<file path="src/rtl/fifo_word_packer_pkg.sv">
// Shared definitions for the RAM FIFO drain side: FIFO read handshake
// timing, lane ordering of packed words and the packer's load selection.
package fifo_word_packer_pkg;

   // FIFO read contract: rdata for a pop (shift_out=1) is valid exactly
   // this many cycles later, and empty reflects the pop by then as well.
   localparam int FIFO_RD_LATENCY = 1;

   // Source of the word loaded into the output register in a given cycle.
   typedef enum logic [1:0] {
      LOAD_NONE    = 2'd0,  // output register keeps its content
      LOAD_DIRECT  = 2'd1,  // completing word bypasses assembly into output
      LOAD_GROUP   = 2'd2,  // full group parked in assembly moves to output
      LOAD_PARTIAL = 2'd3   // flush emits a partially filled group
   } load_e;

   // Lane order: the first word of a group is lane 0 (least significant
   // bits), later words fill successively higher lanes. A lane carries
   // data only when its index is below the group's word count.
   function automatic logic lane_used(input int lane, input int count);
      return (lane < count);
   endfunction

endpackage

</file>
<file path="src/rtl/fifo_word_packer.sv">
// Drain stage for the RAM FIFO: pops WIDTH-bit words, packs RATIO of them
// (lane 0 = first word) into one wide word and offers it on a valid/ready
// stream. A flush request pushes out a partially filled group.
module fifo_word_packer
   import fifo_word_packer_pkg::*;
#(
   parameter  int WIDTH = 8,
   parameter  int RATIO = 4,
   localparam int CNT_W = $clog2(RATIO + 1)
) (
   input  logic                   clk,
   input  logic                   res_n,
   input  logic                   fifo_empty,
   input  logic [WIDTH-1:0]       fifo_rdata,
   output logic                   fifo_shift_out,
   input  logic                   flush,
   output logic                   out_valid,
   input  logic                   out_ready,
   output logic [WIDTH*RATIO-1:0] out_data,
   output logic [CNT_W-1:0]       out_count
);

   // Tracks the single pop in flight; the FIFO returns data one cycle later.
   localparam int PEND_DEPTH = FIFO_RD_LATENCY;

   // Control state
   logic [CNT_W-1:0]              r_cnt;         // lanes filled in assembly
   logic [PEND_DEPTH-1:0]         r_pend;        // pop issued last cycle
   logic                          r_flush_pend;  // latched flush request
   logic                          r_out_valid;
   logic [WIDTH*RATIO-1:0]        r_out_data;
   logic [CNT_W-1:0]              r_out_count;

   // Combinational helpers
   logic                          w_arrive;      // FIFO word on rdata now
   logic                          w_out_free;    // output reg can load at this edge
   logic [CNT_W:0]                w_inflight;    // cnt + pend
   logic                          w_room;
   logic                          w_full_arrive; // arrival completes the group
   logic                          w_flush_done;
   load_e                         w_load;
   logic [CNT_W-1:0]              w_emit_count;
   logic [CNT_W-1:0]              w_cnt_nxt;
   logic [RATIO-1:0][WIDTH-1:0]   w_group;
   logic [RATIO-1:0][WIDTH-1:0]   w_emit_data;

   assign w_arrive      = r_pend[PEND_DEPTH-1];
   assign w_out_free    = !r_out_valid || out_ready;
   assign w_inflight    = {1'b0, r_cnt} + {{CNT_W{1'b0}}, w_arrive};
   assign w_full_arrive = w_arrive && (r_cnt == CNT_W'(RATIO - 1));

   // A new pop needs a free lane for its word. When the in-flight word fills
   // the last lane, the next pop may still go out if that completed group
   // can leave straight for the output register, making lane 0 free.
   assign w_room = (w_inflight < (CNT_W + 1)'(RATIO)) ||
                   ((w_inflight == (CNT_W + 1)'(RATIO)) && w_arrive && w_out_free);

   // Pops are held off while a flush is pending and forced low in reset.
   assign fifo_shift_out = res_n && !fifo_empty && !r_flush_pend && w_room;

   // A pending flush resolves once nothing is in flight and the output
   // register can accept; with an empty assembly it simply disappears.
   assign w_flush_done = r_flush_pend && !w_arrive && w_out_free;

   // Pick what, if anything, loads the output register this cycle and how
   // the lane counter moves.
   always_comb begin
      w_load       = LOAD_NONE;
      w_emit_count = CNT_W'(RATIO);
      w_cnt_nxt    = r_cnt;
      if (w_full_arrive && w_out_free) begin
         w_load    = LOAD_DIRECT;
         w_cnt_nxt = '0;
      end else if (!w_arrive && (r_cnt == CNT_W'(RATIO)) && w_out_free) begin
         w_load    = LOAD_GROUP;
         w_cnt_nxt = '0;
      end else if (w_flush_done && (r_cnt != '0)) begin
         w_load       = LOAD_PARTIAL;
         w_emit_count = r_cnt;
         w_cnt_nxt    = '0;
      end else if (w_arrive) begin
         w_cnt_nxt = r_cnt + CNT_W'(1);
      end
   end

   // One assembly lane per FIFO word position in the group.
   for (genvar g = 0; g < RATIO; g++) begin : g_lane
      logic [WIDTH-1:0] r_lane;
      logic             w_we;

      assign w_we = w_arrive && (r_cnt == CNT_W'(g));

      // Capture the arriving FIFO word into the lane it was destined for.
      always_ff @(posedge clk) begin
         if (w_we) r_lane <= fifo_rdata;
      end

      // The arriving word is visible in its lane in the same cycle so a
      // completing group can go straight to the output register.
      assign w_group[g]     = w_we ? fifo_rdata : r_lane;
      assign w_emit_data[g] = lane_used(g, int'(w_emit_count)) ? w_group[g] : '0;
   end

   // Pop tracking, lane count and flush latch.
   always_ff @(posedge clk or negedge res_n) begin
      if (!res_n) begin
         r_cnt        <= '0;
         r_pend       <= '0;
         r_flush_pend <= 1'b0;
      end else begin
         r_cnt        <= w_cnt_nxt;
         r_pend       <= PEND_DEPTH'(fifo_shift_out);
         r_flush_pend <= (r_flush_pend && !w_flush_done) || flush;
      end
   end

   // Output stream register: load a new word, or drop valid on handshake;
   // otherwise hold data and count stable.
   always_ff @(posedge clk or negedge res_n) begin
      if (!res_n) begin
         r_out_valid <= 1'b0;
         r_out_data  <= '0;
         r_out_count <= '0;
      end else if (w_load != LOAD_NONE) begin
         r_out_valid <= 1'b1;
         r_out_data  <= w_emit_data;
         r_out_count <= w_emit_count;
      end else if (out_ready) begin
         r_out_valid <= 1'b0;
      end
   end

   assign out_valid = r_out_valid;
   assign out_data  = r_out_data;
   assign out_count = r_out_count;

endmodule

</file>
<file path="config.mk">
export PLATFORM = asap7
export DESIGN_NAME = fifo_word_packer
export DESIGN_NICKNAME = d
export VERILOG_FILES = /design/src/rtl/fifo_word_packer_pkg.sv /design/src/rtl/fifo_word_packer.sv
export SDC_FILE = /design/constraint.sdc
export NUM_CORES = 1
export LEC_CHECK = 0
export BUFFER_PORTS_ARGS = -buffer_cell BUFx2_ASAP7_75t_R
export CAP_MARGIN = 30
export CORE_MARGIN = 1
export CORE_UTILIZATION = 58
export CORNER = BC
export CTS_CLUSTER_DIAMETER = 30
export DETAILED_ROUTE_END_ITERATION = 6
export GPL_ROUTABILITY_DRIVEN = 1
export PLACE_DENSITY = 0.91
export SLEW_MARGIN = 20
export SYNTH_ARGS = -nofsm -noshare
export SYNTH_HDL_FRONTEND = slang
export SYNTH_SLANG_ARGS = --single-unit
</file>
<file path="constraint.sdc">
# times in ps, capacitances in fF
create_clock -name clk -period 240 [get_ports clk]
set_clock_uncertainty 20 [all_clocks]
set_input_delay 12 -clock clk [delete_from_list [all_inputs] [get_ports clk]]
set_output_delay 12 -clock clk [all_outputs]
set_load 1 [all_outputs]
</file>
==> impl_metrics.env, run 1 <==
export IMPL_cp_data_arrival_time_ps=246
export IMPL_ir_drop_v=0.00678
export IMPL_synth_top_area_cell="DFFASRHQNx1"
export IMPL_hold_slack_ps=1.04
export IMPL_min_period_ps=232
export IMPL_grt_pass1_vias=3472
export IMPL_syn_area_um2=48.0
export IMPL_viasPerCell=6.64
export IMPL_stdcell_count=544
export IMPL_p_leak_nw=32.2
export IMPL_reg2reg_depth=6
export IMPL_overflow=0
export IMPL_cts_htree_levels=3
export IMPL_drt_iter0_drc=152
export IMPL_drive_gt1_share_pct=35.4
export IMPL_clkTransAtPathRegs_ps=27
export IMPL_critPathSlowestCell="DFFASRHQNx1"
export IMPL_die_x_um=11.1
export IMPL_drtPass1Iterations=4
export IMPL_cts_sinks=73
export IMPL_place_area_um2=54.8
export IMPL_yosysTopAreaCellShare_pct=32.4
export IMPL_multi_input_area_um2=17.3
export IMPL_regArea_um2=24.9
export IMPL_synth_flop_cell="DFFASRHQNx1"
export IMPL_swShare_pct=29.5
export IMPL_synthTopCellsByCount="80 x INVx1, 41 x DFFASRHQNx1, 32 x DFFHQNx1, 26 x AO21x1, 26 x OA21x2"
export IMPL_cts_tree="done"
export IMPL_synth_most_common_cell="INVx1"
export IMPL_synth_area_top_cells="DFFASRHQNx1 32%, DFFHQNx1 19%, INVx1 7.3%"
export IMPL_cp_max_fo=15
export IMPL_fmax_mhz=4320
export IMPL_finalCritPeriodShare_pct=96.6
export IMPL_core_area_um2=80.4
export IMPL_ys_types=33
export IMPL_maxSlewViolCount=0
export IMPL_hpwl_um=672
export IMPL_drt_wl_total_um=1010
export IMPL_p_comb_share_pct=28.9
export IMPL_grt_use_total_pct=10.4
export IMPL_dieArea_um2=123
export IMPL_grt_first_pass_wirelength_um=1640
export IMPL_dp_cells=489
export IMPL_clock_path_buffers=2
export IMPL_path_cells="BUFx6f, INVx3, OR5x2, NAND3x2, BUFx6f, AO21x1"
export IMPL_internal_power_w=0.000955
export IMPL_drv_cap=0
export IMPL_stdcell_area_um2=59.5
export IMPL_ys_warn_count=1
export IMPL_synthArstFlopShare_pct=56.2
export IMPL_num_nets_final=486
export IMPL_ys_ff_latch=73
export IMPL_vias=3613
export IMPL_avgSynthCellArea_um2=0.142
export IMPL_grt_start_max_net_pins=42
export IMPL_cp_data_required_time_ps=254
export IMPL_postLayoutCoreUtil_pct=74.0
export IMPL_slowest_delay_ps=57
export IMPL_max_slew_worst_pin_slew_ps=107
export IMPL_syn_to_final_growth_pct=23.9
export IMPL_root_buffer="BUFx2"
export IMPL_slew_headroom_pct=66.7
export IMPL_initial_core_util_pct=59.7
export IMPL_portBuffers=49
export IMPL_hold_viol=0
export IMPL_ant_nets=0
export IMPL_wl_m2_um=339
export IMPL_synthCells=339
export IMPL_crit_path_start_kind="flip-flop"
export IMPL_powerDensity_nw_per_um2=22800
export IMPL_drc=0
export IMPL_clk_latency_ps=46
export IMPL_wl_m4_um=128
export IMPL_power_share_sequential_pct=46.6
export IMPL_hp_class="input port to asynchronous set/reset pin"
export IMPL_ios=50
export IMPL_status="completed"
export IMPL_post_cts_setup_buffer_count=0
export IMPL_finalSetupViolations=0
export IMPL_tns_ps=0
export IMPL_die_h_um=11.1
export IMPL_switching_power_w=0.000399
export IMPL_synth_yosys_seq_area_share_pct=51.8
export IMPL_gp_congestion=0.542
export IMPL_crit_path_frequent_cell="BUFx6f"
export IMPL_rsz0062_at_grt="false"
export IMPL_m3_length_um=516
export IMPL_clkPwrFrac_pct=24.6
export IMPL_diodes=0
export IMPL_highest_layer="M5"
export IMPL_cp_end_kind="flip-flop"
export IMPL_row_count=33
export IMPL_critical_path_class="flip-flop to flip-flop"
export IMPL_fill_cells=369
export IMPL_wl_per_cell_um=1.85
export IMPL_cts_buffers=9
## worst paths after layout
check	startpoint	to	slack [ps]
worst max-delay path	r_cnt[0]	out_data[3]	8
worst min-delay path	res_n	out_data[28]	1
worst max register to register	r_cnt[0]	out_data[3]	8
worst min register to register	out_data[21]	out_data[21]	19
max in group asynchronous	res_n	out_data[1]	163
min in group clk	flush	r_flush_pend	4
## flip-flops by register name, summed over array words and instances (netlist names)
name	cells
out_count	3
r_cnt	3
out_valid	1
r_pend	1
out_data	32
g_lane.r_lane	32
r_flush_pend	1
## cells by family after synthesis
family,Yosys count,share of synthesized area (%)
other cells,1,0.0912
compound gates,84,19.6
flops,73,51.8
simple gates,76,16.1
xor+xnor,1,0.334
buf+inv,104,12.1
## cell type report
| cell class | count | area share [%] |
|---|---|---|
| tie cells | 41 | 3.02 |
| inverters | 82 | 6.15 |
| flip-flops and latches | 73 | 41.8 |
| clock inverters | 2 | 0.270 |
| repair buffers | 105 | 13.6 |
| multi-input cells | 161 | 29.1 |
| clock buffers | 14 | 2.82 |
| well taps | 66 | 3.24 |
## critical path, delay by kind of cell (launching register included)
family                 cells  cell delay, ps
and+or+nand+nor            2              74
AOI/OAI and AO/OA          1              16
DFF                        1              57
buffers and inverters      3              49
## power groups by stage
stage / Clock (W) / Combinational (W) / Sequential (W)
after floorplan: 0 / 0.000268 / 0.000639
after global placement: 0 / 0.000369 / 0.000645
after detailed placement: 0 / 0.000374 / 0.000647
after CTS: 0.000333 / 0.000391 / 0.000631
after global routing: 0.000347 / 0.000412 / 0.000636
final: 0.000332 / 0.000391 / 0.000631
## routing by layer
metal / GRT usage (%) / vias to the layer above
M3: 21.6 / 269
M5: 2.32 / 0
M6: 0 / 0
M2: 23.2 / 1936
M7: 0 / -
M1: - / 1377
M4: 3.35 / 31
## cell usage in the layout (no fill, tap or decap), types with 2 or more instances in the layout
master and instances:
AND5x1 2, NOR2x1 3, BUFx6f 3, OA211x2 8, DFFASRHQNx1 41, OR4x1 23
OA21x2 26, AO31x2 3, INVx3 2, BUFx4f 3, BUFx2 97, OAI22x1 8
INVx1 80, AND4x1 21, AND3x1 13, AO22x1 10, TIEHIx1 41, DFFHQNx1 32
AO21x1 26, OR3x1 4, INVx4 2, BUFx3 14, NAND2x1 3
## metrics by stage
stage,total power [W],worst slack [ps]
after CTS,0.00135,3.13
after global placement,0.00101,10.3
after detailed placement,0.00102,7.84
final,0.00135,8.27
after floorplan,0.000908,21.2
after global routing,0.00139,2.43
## timing repair
action | 4_1_cts | 5_1_grt
hold buffers | 39 | 0
gates resized for setup | 0 | 2
hold endpoints to repair | 105 | 0
endpoints found under the setup margin | 0 | 16
Note: power is estimated with default switching activity, not from simulation.
==> run 2, diff against run 1 <==
--- a/config.mk
+++ b/config.mk
@@ -6,7 +6,7 @@
 export NUM_CORES = 1
 export LEC_CHECK = 0
 export BUFFER_PORTS_ARGS = -buffer_cell BUFx2_ASAP7_75t_R
-export CAP_MARGIN = 30
+export CORE_ASPECT_RATIO = 0.9
 export CORE_MARGIN = 1
 export CORE_UTILIZATION = 58
 export CORNER = BC
==> run 2 against run 1 <==
Maximum frequency decreased by 1.1%; clock power fell by 22%; critical path depth shrank 2; final cell count down 0.18%; first-iteration DRC count is 55% lower; sequential share of layout area increased by 0.30 points; largest cell class unchanged; largest power group unchanged; highest routed layer unchanged.
==> impl_metrics.env, run 2 (synthesis results as in run 1) <==
export IMPL_status="completed"
export IMPL_regArea_um2=24.9
export IMPL_initial_core_util_pct=60.0
export IMPL_reg2reg_slack_ps=7
export IMPL_startpoint="r_pend"
export IMPL_core_area_um2=80.0
export IMPL_path_cells="BUFx3, OR3x1, OA21x2, BUFx2"
export IMPL_powerDensity_nw_per_um2=21700
export IMPL_hold_slack_ps=4.89
export IMPL_power_total_w=0.00128
export IMPL_min_path_cells=6
export IMPL_cp_end_kind="primary output"
export IMPL_min_from="res_n"
export IMPL_dp_cells=485
export IMPL_hold_viol=0
export IMPL_cp_data_arrival_time_ps=202
export IMPL_grt_start_max_net_pins=42
export IMPL_p_comb_share_pct=30.6
export IMPL_root_buffer="BUFx2"
export IMPL_num_nets_final=489
export IMPL_whs_endpoint="r_pend"
export IMPL_drive_gt1_share_pct=35.8
export IMPL_drt_wl_total_um=972
export IMPL_vias=3557
export IMPL_clk_latency_ps=49
export IMPL_grt_first_pass_wirelength_um=1530
export IMPL_viasPerCell=6.55
export IMPL_finalSetupViolations=0
export IMPL_ir_drop_v=0.00677
export IMPL_cts_htree_levels=3
export IMPL_clkPwrFrac_pct=20.2
export IMPL_die_h_um=10.6
export IMPL_portBuffers=49
export IMPL_slowest_delay_ps=50
export IMPL_grt_use_total_pct=9.80
export IMPL_clock_path_buffers=2
export IMPL_reg2reg_depth=6
export IMPL_hp_class="input port to flip-flop"
export IMPL_cts_sinks=73
export IMPL_overflow=0
export IMPL_switching_power_w=0.000410
export IMPL_timing_rr_start="r_cnt[0]"
export IMPL_ant_nets=0
export IMPL_finalCritPeriodShare_pct=97.6
export IMPL_critPathSlowestCell="DFFASRHQNx1"
export IMPL_timing_critical_path_buf_inv=2
export IMPL_postLayoutCoreUtil_pct=73.8
export IMPL_diodes=0
export IMPL_internal_power_w=0.000870
export IMPL_drc=0
export IMPL_swShare_pct=32.0
export IMPL_min_period_ps=234
export IMPL_cts_buffers=9
export IMPL_maxSlewViolCount=0
export IMPL_hpwl_um=668
export IMPL_cts_tree="done"
export IMPL_drt_iter0_drc=69
export IMPL_stdcell_count=543
export IMPL_grt_pass1_vias=3209
export IMPL_drtPass1Iterations=4
export IMPL_critical_path_class="flip-flop to primary output"
export IMPL_slew_headroom_pct=56.1
export IMPL_dieArea_um2=123
export IMPL_crit_path_start_kind="flip-flop"
export IMPL_row_count=31
export IMPL_p_leak_nw=31.9
export IMPL_drv_cap=0
export IMPL_cp_data_required_time_ps=208
export IMPL_ios=50
export IMPL_tns_ps=0
export IMPL_max_slew_worst_pin_slew_ps=140
export IMPL_r2r_end="out_data[26]"
export IMPL_fmax_mhz=4270
export IMPL_gp_congestion=0.556
export IMPL_cp_depth=4
export IMPL_wl_per_cell_um=1.79
export IMPL_clkTransAtPathRegs_ps=28
export IMPL_multi_input_area_um2=17.3
export IMPL_rsz0062_at_grt="false"
export IMPL_path_delay_family="flip-flops"
export IMPL_fill_cells=382
export IMPL_final_cell_mix="98 x BUFx2, 80 x INVx1, 41 x DFFASRHQNx1, 41 x TIEHIx1, 32 x DFFHQNx1"
export IMPL_syn_to_final_growth_pct=23.1
export IMPL_power_share_sequential_pct=49.2
export IMPL_final_common_cell="BUFx2"
export IMPL_die_x_um=11.6
export IMPL_cp_max_fo=28
==> run 2: changes by cell type in the layout (fill, tap and decap cells not counted) <==
| cell | previous run | this run |
|---|---|---|
| BUFx6f | 3 | 2 |
| INVx6 | 0 | 2 |
| BUFx24 | 1 | 0 |
| BUFx12 | 1 | 0 |
| INVx5 | 0 | 1 |
| BUFx3 | 14 | 18 |
| INVx4 | 2 | 1 |
| BUFx4f | 3 | 1 |
| INVx3 | 2 | 3 |
| BUFx2 | 97 | 98 |
==> run 2: power by group through the flow <==
stage	Combinational (W)	Sequential, W	Clock, W
after floorplan	0.000268	0.000639	0
after global placement	0.000369	0.000644	0
after detailed placement	0.000374	0.000647	0
after CTS	0.000389	0.000631	0.000257
after global routing	0.000411	0.000636	0.000272
final	0.000391	0.000630	0.000258
==> run 2: stage by stage <==
stage                     area, um^2  worst slack [ps]
after floorplan                 49.7              21.2
after global placement          54.6              7.01
after detailed placement        54.6              1.33
after CTS                       58.8              3.32
after global routing            59.0             0.864
final                           59.0              5.72
==> run 2: layout make-up <==
class / count / area share (%)
tap: 62 / 3.06
tie: 41 / 3.04
inverter: 82 / 6.20
timing repair buffer: 108 / 14.0
clock inverter: 5 / 0.815
multi-input combinational: 161 / 29.3
sequential: 73 / 42.1
clock buffer: 11 / 1.43
==> run 2: timing repair <==
action	in CTS	in global routing
setup buffers	0	3
hold buffers	39	0
setup endpoints to repair	8	23
hold endpoints to repair	107	0
gates resized for setup	1	1
==> run 2: per-layer routing <==
layer	vias up	part of all wire, %	routed length [um]	global-route usage (%)
M7	-	0	0	0
M6	0	0	0	0
M5	0	2.6	25	2.34
M4	33	13	128	3.86
M3	300	49	475	19.5
M2	1841	35	343	22.3
M1	1383	-	-	-
==> run 2: worst reg2reg max path, stage delays in order (launching register included) <==
cell	delay, ps
DFFASRHQNx1	55
BUFx3	28
INVx3	8
OR5x2	49
NAND3x2	23
BUFx6f	24
AO21x1	15
==> run 2: how the worst max path moves through the flow <==
stage                                 to
after detailed placement    out_data[22]
after floorplan             out_count[2]
after global placement      out_data[17]
after CTS                   out_count[0]
after global routing        out_data[26]
final                     fifo_shift_out
==> run 3, diff against run 2 <==
--- a/config.mk
+++ b/config.mk
@@ -5,14 +5,16 @@
 export SDC_FILE = /design/constraint.sdc
 export NUM_CORES = 1
 export LEC_CHECK = 0
+export ABC_AREA = 1
 export BUFFER_PORTS_ARGS = -buffer_cell BUFx2_ASAP7_75t_R
 export CORE_ASPECT_RATIO = 0.9
 export CORE_MARGIN = 1
-export CORE_UTILIZATION = 58
+export CORE_UTILIZATION = 59
 export CORNER = BC
 export CTS_CLUSTER_DIAMETER = 30
 export DETAILED_ROUTE_END_ITERATION = 6
 export GPL_ROUTABILITY_DRIVEN = 1
+export HOLD_SLACK_MARGIN = 15.0
 export PLACE_DENSITY = 0.91
 export SLEW_MARGIN = 20
 export SYNTH_ARGS = -nofsm -noshare
==> run 3 against run 2 <==
Maximum frequency decreased by 1.2%; clock power increased by 29%; final cell count increased by 16%; count of clock-buffer cells in the layout decreased by 1; flip-flop and latch count unchanged; sequential share of layout area decreased by 6.3 points; wire length increased by 19%; setup slack got worse by 2.9 ps; register-to-register slack got worse by 4 ps; non-clock buffer count increased by 32; power increased by 99%.
==> impl_metrics.env, run 3 <==
export IMPL_status="completed"
export IMPL_wl_per_cell_um=1.83
export IMPL_ys_types=25
export IMPL_wl_m2_um=379
export IMPL_power_total_w=0.00254
export IMPL_p_leak_nw=36.4
export IMPL_critPathSlowestCell="DFFASRHQNx1"
export IMPL_drive_gt1_share_pct=30.0
export IMPL_crit_path_start_kind="flip-flop"
export IMPL_cp_end_kind="flip-flop"
export IMPL_maxSlewViolCount=0
export IMPL_cts_tree="done"
export IMPL_synth_most_common_cell="INVx1"
export IMPL_hold_viol=0
export IMPL_synth_yosys_seq_area_share_pct=45.7
export IMPL_cp_data_required_time_ps=257
export IMPL_synthArstFlopShare_pct=56.2
export IMPL_ios=50
export IMPL_m3_length_um=636
export IMPL_drv_cap=0
export IMPL_final_cell_mix="129 x BUFx2, 82 x INVx1, 64 x NAND2x1"
export IMPL_hp_class="flip-flop to flip-flop"
export IMPL_cp_data_arrival_time_ps=255
export IMPL_slew_headroom_pct=79.0
export IMPL_cts_htree_levels=3
export IMPL_cp_max_fo=26
export IMPL_avgSynthCellArea_um2=0.140
export IMPL_drt_iter0_drc=59
export IMPL_clkTransAtPathRegs_ps=36
export IMPL_grt_use_total_pct=10.8
export IMPL_clock_path_buffers=2
export IMPL_num_nets_final=574
export IMPL_synth_area_top_cells="DFFASRHQNx1 29%, DFFHQNx1 17%, NAND3x1 13%"
export IMPL_syn_area_um2=54.4
export IMPL_grt_start_max_net_pins=27
export IMPL_gp_congestion=0.521
export IMPL_viasPerCell=6.10
export IMPL_diodes=0
export IMPL_grt_first_pass_wirelength_um=1850
export IMPL_stdcell_area_um2=69.5
export IMPL_ant_nets=0
export IMPL_fmax_mhz=4220
export IMPL_min_period_ps=237
export IMPL_ir_drop_v=0.0170
export IMPL_cts_sinks=73
export IMPL_yosysTopAreaCellShare_pct=28.5
export IMPL_dieArea_um2=135
export IMPL_wl_m4_um=102
export IMPL_powerDensity_nw_per_um2=36600
export IMPL_ys_ff_latch=73
export IMPL_overflow=0
export IMPL_place_area_um2=61.4
export IMPL_root_buffer="BUFx2"
export IMPL_portBuffers=49
export IMPL_drt_wl_total_um=1150
export IMPL_path_cells="NOR2x1, BUFx2, INVx2, NAND2x2, NOR2x2, NOR2x2, NAND2x2, INVx8, OAI21x1"
export IMPL_drtPass1Iterations=4
export IMPL_synthTopCellsByCount="84 x INVx1, 65 x NAND2x1, 52 x OAI21x1, 45 x NAND3x1, 41 x DFFASRHQNx1"
export IMPL_synthCells=389
export IMPL_synth_flop_cell="DFFASRHQNx1"
export IMPL_slowest_delay_ps=51
export IMPL_vias=3854
export IMPL_grt_pass1_vias=3826
export IMPL_cts_buffers=9
export IMPL_finalSetupViolations=0
export IMPL_ys_warn_count=1
export IMPL_die_h_um=11.1
export IMPL_final_common_cell="BUFx2"
export IMPL_synth_top_area_cell="DFFASRHQNx1"
export IMPL_die_x_um=12.1
export IMPL_core_area_um2=90.0
export IMPL_hpwl_um=691
export IMPL_clk_latency_ps=52
export IMPL_drc=0
export IMPL_max_slew_worst_pin_slew_ps=67.2
export IMPL_finalCritPeriodShare_pct=98.8
export IMPL_syn_to_final_growth_pct=27.6
export IMPL_row_count=33
export IMPL_rsz0062_at_grt="false"
export IMPL_initial_core_util_pct=60.5
export IMPL_critical_path_class="flip-flop to flip-flop"
[run 3: worst max-delay path, delay by kind of cell (launching register included)]
family          cells  cell delay [ps]
compound gates      1               16
simple gates        5               73
flops               1               51
buf+inv             3               48
[run 3: repair_timing]
item | CTS | global route
setup buffers | 1 | 3
hold buffers | 70 | 1
hold endpoints to repair | 114 | 2
gates resized for setup | 0 | 6
pin swaps | 0 | 2
endpoints found under the setup margin | 13 | 37
[run 3: path summary, 6_finish.rpt]
check                             start            to  slack, ps  cells past startpoint
max in group asynchronous         res_n  out_data[18]        149                      8
hold / removal             out_count[1]  out_count[1]         18                      1
hold reg to reg            out_count[1]  out_count[1]         18                      1
setup / recovery              out_valid  out_data[29]          3                      9
setup reg to reg              out_valid  out_data[29]          3                      9
min in group asynchronous         res_n      r_cnt[0]         25                      8
[run 3: kinds of logic (layout without fill, tap and decap cells)]
group,Yosys count,after routing,share of synthesized area [%]
buf+inv,104,241,10.7
flops,73,73,45.7
simple gates,147,147,30.2
xor+xnor,1,1,0.295
compound gates,63,63,13.0
other cells,1,41,0.0803
[run 3: where the power goes]
part / total (W) / internal, W / leakage [nW] / switching (W)
registers: 0.000844 / 0.000768 / 9.38 / 0.0000761
logic: 0.00137 / 0.000505 / 25.6 / 0.000860
clock network: 0.000332 / 0.000130 / 1.36 / 0.000202
[run 3: area by class of cell]
cell class	instances	area (um^2)
clock buffers	10	1.09
repair buffers	140	10.8
fillers	381	20.5
tie cells	41	1.79
inverters	85	3.85
flip-flops and latches	73	24.9
multi-input cells	211	23.9
clock inverters	6	1.27
well taps	66	1.92
[run 3: per-layer routing]
metal	vias up	track usage, %	share of wire (%)
M3	238	24.2	55
M1	1484	-	-
M4	42	2.82	8.8
M7	-	0	0
M6	0	0	0
M2	2090	22.3	33
M5	0	3.06	3.0
[run 3: per-stage QoR]
stage	utilization, %	setup TNS, ps	hold slack (ps)	cells	setup WS [ps]
floorplan	-	-66.6	-24.9	429	-3.77
global placement	68.2	0	1.84	541	11.9
detailed placement	68.2	0	2.20	541	3.31
CTS	76.6	0	18.2	628	1.64
global route	77.2	0	18.8	632	0.0657
finish	77.2	0	18.3	632	2.85
